<file path="config.mk">
export PLATFORM = asap7
export DESIGN_NAME = inst_buffer_multi
export DESIGN_NICKNAME = d
export VERILOG_FILES = /design/src/rtl/inst_buffer_multi.sv
export SDC_FILE = /design/constraint.sdc
export NUM_CORES = 2
export LEC_CHECK = 0
export BUFFER_PORTS_ARGS = -buffer_cell BUFx2_ASAP7_75t_R
export CAP_MARGIN = 40
export CORE_ASPECT_RATIO = 0.6
export CORE_UTILIZATION = 55
export CORNER = WC
export DETAILED_ROUTE_END_ITERATION = 7
export GPL_TIMING_DRIVEN = 0
export PLACE_DENSITY = 0.7
export REMOVE_ABC_BUFFERS = 1
export SYNTH_ARGS = -nofsm -noshare
export SYNTH_HDL_FRONTEND = slang
export SYNTH_SLANG_ARGS = --single-unit
export TNS_END_PERCENT = 100
</file>
<file path="constraint.sdc">
# times in ps, capacitances in fF
create_clock -name clock -period 1800 [get_ports clock]
set_input_delay 90 -clock clock [delete_from_list [all_inputs] [get_ports clock]]
set_output_delay 90 -clock clock [all_outputs]
set_load 0.5 [all_outputs]
</file>
<file path="src/rtl/inst_buffer_multi.sv">
// inst_buffer_multi: multi-lane show-ahead instruction buffer
// between IF and ID with zero-inst filter and squash flush.
package inst_buffer_multi_pkg;

  typedef struct packed {
    logic        valid;
    logic [31:0] inst;
    logic [31:0] pc;
  } IF_IB_PACKET;

  typedef struct packed {
    logic        valid;
    logic [31:0] inst;
    logic [31:0] pc;
  } IB_ID_PACKET;

endpackage

module inst_buffer_multi
  import inst_buffer_multi_pkg::*;
#(
  parameter int DEPTH     = 16,
  parameter int IN_WIDTH  = 2,
  parameter int OUT_WIDTH = 2,
  parameter int ADDR      = $clog2(DEPTH),
  parameter int CNT_W     = $clog2(DEPTH+1)
) (
  input  logic                           clock,
  input  logic                           reset_n,
  input  logic                           squash,
  input  IF_IB_PACKET                    if_ib_packet [IN_WIDTH],
  output logic                           in_ready,
  input  logic [$clog2(OUT_WIDTH+1)-1:0] pop_count,
  output IB_ID_PACKET                    ib_id_packet [OUT_WIDTH],
  output logic [OUT_WIDTH-1:0]           out_valid,
  output logic [CNT_W-1:0]               count,
  output logic                           full,
  output logic                           empty
);

  localparam int PSH_W = $clog2(IN_WIDTH+1);

  IF_IB_PACKET      r_mem [DEPTH];
  logic [ADDR-1:0]  r_head;
  logic [ADDR-1:0]  r_tail;
  logic [CNT_W-1:0] r_count;

  logic [IN_WIDTH-1:0] w_keep;
  logic [PSH_W-1:0]    w_off [IN_WIDTH];
  logic [ADDR-1:0]     w_waddr [IN_WIDTH];
  logic [ADDR-1:0]     w_raddr [OUT_WIDTH];
  logic [PSH_W-1:0]    w_push_n;
  logic [CNT_W-1:0]    w_push_cnt;
  logic [CNT_W-1:0]    w_pop_eff;
  logic                w_in_ready;
  logic                w_push_en;

  // keep a lane only if it is valid and not an all-zero encoding
  always_comb begin
    for (int i = 0; i < IN_WIDTH; i++) begin
      w_keep[i] = if_ib_packet[i].valid &&
                  (if_ib_packet[i].inst != 32'h0);
    end
  end

  // compaction: each kept lane's slot is the number of kept lanes before it
  always_comb begin
    w_push_n = '0;
    for (int i = 0; i < IN_WIDTH; i++) begin
      w_off[i]   = w_push_n;
      w_waddr[i] = r_tail + ADDR'(w_push_n);
      w_push_n   = w_push_n + PSH_W'(w_keep[i]);
    end
  end

  // whole-group space check from registered occupancy only
  assign w_in_ready = (int'(r_count) + IN_WIDTH) <= DEPTH;
  assign w_push_en  = w_in_ready && !squash;
  assign w_push_cnt = w_push_en ? CNT_W'(w_push_n) : '0;

  // clamp decode's pop request to what is actually held
  always_comb begin
    w_pop_eff = CNT_W'(pop_count);
    if (int'(pop_count) > int'(r_count)) begin
      w_pop_eff = r_count;
    end
  end

  // pointer and occupancy state; squash flushes, reset clears at once
  always_ff @(posedge clock or negedge reset_n) begin
    if (!reset_n) begin
      r_head  <= '0;
      r_tail  <= '0;
      r_count <= '0;
    end else if (squash) begin
      r_head  <= '0;
      r_tail  <= '0;
      r_count <= '0;
    end else begin
      r_head  <= r_head + ADDR'(w_pop_eff);
      r_tail  <= r_tail + ADDR'(w_push_cnt);
      r_count <= r_count + w_push_cnt - w_pop_eff;
    end
  end

  // storage write: kept lanes land contiguously from tail, wrapping
  always_ff @(posedge clock) begin
    if (w_push_en) begin
      for (int i = 0; i < IN_WIDTH; i++) begin
        if (w_keep[i]) begin
          r_mem[w_waddr[i]] <= if_ib_packet[i];
        end
      end
    end
  end

  // show-ahead read window starting at head, zeroed past occupancy
  always_comb begin
    for (int i = 0; i < OUT_WIDTH; i++) begin
      w_raddr[i]      = r_head + ADDR'(i);
      out_valid[i]    = i < int'(r_count);
      ib_id_packet[i] = '0;
      if (out_valid[i]) begin
        ib_id_packet[i].valid = r_mem[w_raddr[i]].valid;
        ib_id_packet[i].inst  = r_mem[w_raddr[i]].inst;
        ib_id_packet[i].pc    = r_mem[w_raddr[i]].pc;
      end
    end
  end

  assign in_ready = w_in_ready;
  assign count    = r_count;
  assign full     = r_count == CNT_W'(DEPTH);
  assign empty    = r_count == '0;

endmodule

</file>
Word level (Yosys, flattened, before mapping)
Memories as Yosys holds them, arrays and structs flattened. Index checks and enable logic that the tools add are counted.

$add $sub $neg: 8. Mux-type cells: 13. $lt $le $gt $ge: 4. Eq/ne operators: 1. Reductions and logical operators: 7.

Operators by type and width (count): $mux W65 (2); $reduce_bool A32 Y1 (2); $lt A1 B5 Y1 const A (2); $mux W5 (2); $mux W4 (2); $add A5 B2 Y6 const B (1); $le A6 B5 Y1 const B (1); $mux W1 (6); $add A5 B2 Y5 (1); $eq A5 B5 Y1 const B (1); $gt A2 B5 Y1 (1); $logic_not A5 Y1 (1); $sub A5 B5 Y5 (1); $add A4 B1 Y4 (1); $add A4 B1 Y4 const B (1); $add A4 B2 Y4 (1); $add A4 B4 Y4 (1); $logic_and A1 B1 Y1 (3); $add A1 B1 Y2 (1); $mux W2 (1); $logic_not A1 Y1 (1).

Memories kept: 1. Word-level logic and storage cells: 37. Input bits: 135. Bits in writable memories: 1040. Output and inout bits: 140. Register bits after elaboration: 13.

Memory list: r_mem (words 16, width 65, read ports 2, clocked after memory_dff 0, wr ports 2, RTL line 43) `IF_IB_PACKET r_mem [DEPTH];`.

Depth between registers and ports, before layout
Depth after elaboration: 7. Mapped depth: 17. Gate-level depth less buffers: 12.

Worst setup path before layout
OpenSTA, ideal clock, no wires.

Path kind: in2reg. Start: in if_ib_packet[101] (netlist bit). End: mem r_mem[15][61] (netlist bit). Required time: 1772.7 ps. Buffers on the path: 7. Slack: 912.8 ps. Data arrival time: 859.9 ps. Library setup time: 27.3 ps. Cell stages on the path: 17. Path through: BUFx6f > OR4x1 > OR2x2 > OR4x1 > BUFx4f > BUFx2 > OA211x2 > OA21x2 > BUFx2 > AND2x2 > FAx1 > OR3x1 > BUFx2 > BUFx2 > OR3x1 > OA211x2 > BUFx3.

RTL lines: start, declared (RTL line 31) `input IF_IB_PACKET if_ib_packet [IN_WIDTH],`; end, declared (RTL line 43).

==> impl_metrics.tcl <==
set metrics [dict create \
    outcome "completed" \
    wirelength_mm 35.36 \
    start_util 0.5551 \
    placed_cells 9028 \
    ys_seq_area_frac 0.3048 \
    p_int_mw 1.897 \
    overflow 0 \
    hold_slack_ps 17.89 \
    io_pins 275 \
    arrival_ps 1048 \
    dp_worst_setup_slack_ps 594.2 \
    netlist.area_leader.share 0.3000 \
    hold_class "input pin to register" \
    drv_cap 0 \
    vias_per_cell 10.07 \
    cts_setup_buffers 0 \
    power.share.clock 0.167 \
    dp_hpwl_mm 25.88 \
    syn_to_final_growth_pct 11.51 \
    yosysTopAreaCell "DFFHQNx1" \
    netlist_top_cells_count "DFFHQNx1, BUFx2, AO21x1" \
    nFillCells 9049 \
    grt_usage 0.2002 \
    synthFlopType "DFFHQNx1" \
    rsz0062_at_grt "no" \
    layout-drive-gt1-share 0.3802 \
    switching_share 0.3370 \
    port_buffers 274 \
    syn-cell-area_um2 1011 \
    timing.final.ws_setup_ps 661.6 \
    cts.sinks 1053 \
    cts_buffer_depth 3 \
    setup_violations 0 \
    avgSynthCellArea_um2 0.1173 \
    wl_m4_mm 7.342 \
    fmax_mhz 878.4 \
    drc 0 \
    skew_ps 12.72 \
    drtIter0Drc 3668 \
    async_flop_share 0.01235 \
    die_area_um2 2019 \
    std_cell_rows 122 \
    m2Wirelength_mm 10.48 \
    die_w_um 57.35 \
    grt_max_degree 47 \
    yosys_warnings 1 \
    insertion_delay_ps 134 \
    cts_max_level 2 \
    fp.dieH_um 35.21 \
    numCtsBuffers 56 \
    core_um2 1821 \
    grt_pass1_wl_mm 49.50 \
    slew_headroom 0.2010 \
    power.total_mw 2.888 \
    nets 8863 \
    path_class "register to output port" \
    r2r_setup_slack_ps 773 \
    p_switching_mw 0.9732 \
    p_comb_frac 0.547 \
    ys_seq_elements 1053 \
    yosysMostFrequentCell "DFFHQNx1" \
    ctsRootBufferMaster "BUFx16f" \
    regToRegStartpoint "count[3]$_DFF_PN0_" \
    syn_inst 8622 \
    postRouteAntennaNets 0 \
    fin_cells 9135 \
    gp_congestion 0.5614 \
    power_density_nw_per_um2 2562 \
    start_kind "register" \
    wire_per_inst_um 3.870 \
    synth.area.top_cells "DFFHQNx1, OA211x2, AO21x1" \
    vias 91960 \
    path_clk_slew_ps 25 \
    finalHoldViolations 0 \
    cts_tree "built" \
    drt_first_pass_iters 8 \
    ir_drop_uv 1206 \
    period_needed_ps 1138 \
    insertedDiodeCount 0 \
    power_frac_seq 0.286 \
    crit_required_ps 1710 \
    grt_pass1_vias 76560 \
    tightest_slew_ps 255.7 \
    hp-start "squash" \
    leakagePower_nw 17120 \
    finalMaxSlewViolations 0 \
    setup.worst_path.start "r_head[1]$_DFF_PN0_" \
    synth_cell_types 41 \
    worstPathMaxFanout 39 \
    wl_m3_mm 15.96 \
    fin_crit_sh 0.6324 \
    endpoint_kind "output port" \
]
==> what timing repair did <==
action	4_1_cts	5_1_grt
hold endpoints to repair	16	0
gates resized for setup	0	0
endpoints found under the setup margin	0	0
hold buffers	4	0
==> metrics by stage <==
step / cell area [µm²] / utilization / TNS [ps]
after detailed placement: 1097 / 0.6020 / 0
after global routing: 1127 / 0.6189 / 0
after CTS: 1127 / 0.6187 / 0
after floorplan: 927.8 / - / -1138160
after global placement: 958.5 / 0.5262 / -2767870
final: 1127 / 0.6189 / 0
==> critical path, stage by stage, from the launching register on <==
cell         delay [ps]
DFFASRHQNx1         140
BUFx6f               56
BUFx6f               36
BUFx6f               37
BUFx6f               37
BUFx6f               38
BUFx6f               37
INVx4                50
BUFx16f              60
BUFx16f              50
BUFx16f              51
AO21x1               51
NAND2x1              15
OA211x2              53
OR3x1                44
OA211x2              56
BUFx2                32
==> metal layers <==
metal,GRT usage,part of all wire,up-vias
M4,0.07837,0.21,1370
M6,0.0002732,0.0011,4
M5,0.04712,0.044,52
M7,0.0001380,0.000057,-
M2,0.4624,0.30,48550
M3,0.3918,0.45,11130
M1,-,-,30860
==> state kept, by name, indices dropped and copies added, names as in the netlist <==
signal	count
r_head	4
r_mem	1040
r_tail	4
count	5
==> power groups by stage <==
stage          sequential, mW  clock [mW]  combinational, mW
2_1_floorplan           0.888           0               1.40
3_3_place_gp            0.892           0               1.48
3_5_place_dp            0.842           0               1.55
4_1_cts                 0.824       0.477               1.56
5_1_grt                 0.831       0.494               1.62
6_report                0.826       0.483               1.58
==> path summary, 6_finish.rpt <==
kind	to	cells after the start
max	ib_id_packet[90]	16
min reg2reg	r_mem[7][64]$_DFFE_PP_	1
max in group asynchronous	r_tail[0]$_DFF_PN0_	4
min	r_tail[1]$_DFF_PN0_	3
max reg2reg	r_mem[15][32]$_DFFE_PP_	18
min in group asynchronous	count[3]$_DFF_PN0_	4
==> cell families (layout without fill, tap and decap cells) <==
group           Yosys count  in the layout  share of synthesized area
buf+inv                1774           1907                     0.1110
flops                  1053           1053                     0.3048
xor+xnor                 11             11                   0.001745
simple gates           2516           2516                     0.2189
fa+ha+maj                 4              4                  0.0008076
compound gates         3263           3263                     0.3627
other cells               1             13                 0.00004326
==> cell usage in the layout (no fill, tap or decap), types with 4 or more instances in the layout <==
| cell | n |
|---|---|
| DFFHQNx1 | 1040 |
| AO21x1 | 863 |
| BUFx6f | 781 |
| OA21x2 | 691 |
| OA211x2 | 666 |
| INVx1 | 648 |
| NAND2x1 | 641 |
| NOR2x1 | 589 |
| OR3x1 | 554 |
| AND2x2 | 452 |
| AO221x1 | 363 |
| BUFx2 | 288 |
| AO32x1 | 262 |
| AND3x1 | 145 |
| AO22x1 | 129 |
| OA222x2 | 92 |
| OR2x2 | 89 |
| AOI21x1 | 64 |
| BUFx24 | 53 |
| OAI21x1 | 47 |
| AO222x2 | 34 |
| OA22x2 | 32 |
| BUFx12 | 31 |
| BUFx16f | 30 |
| BUFx10 | 26 |
| OR4x1 | 22 |
| BUFx12f | 21 |
| AND5x1 | 13 |
| DFFASRHQNx1 | 13 |
| TIEHIx1 | 13 |
| XNOR2x2 | 9 |
| BUFx4f | 9 |
| INVx3 | 7 |
| AND4x1 | 6 |
| OAI22x1 | 6 |
| AOI22x1 | 5 |
| INVx5 | 5 |
| INVx4 | 4 |
| AOI211x1 | 4 |
| FAx1 | 4 |
==> final cells by class <==
cell class	instances	area (µm²)	area share
multi-input combinational	5794	590.6	0.5238
sequential	1053	308.2	0.2734
clock buffer	86	28.30	0.02510
tap	368	10.73	0.009519
tie	13	0.5686	0.0005044
clock inverter	15	1.735	0.001539
timing repair buffer	1154	158.6	0.1407
inverter	652	28.71	0.02546
No activity file was read; power rests on OpenSTA's default activity.
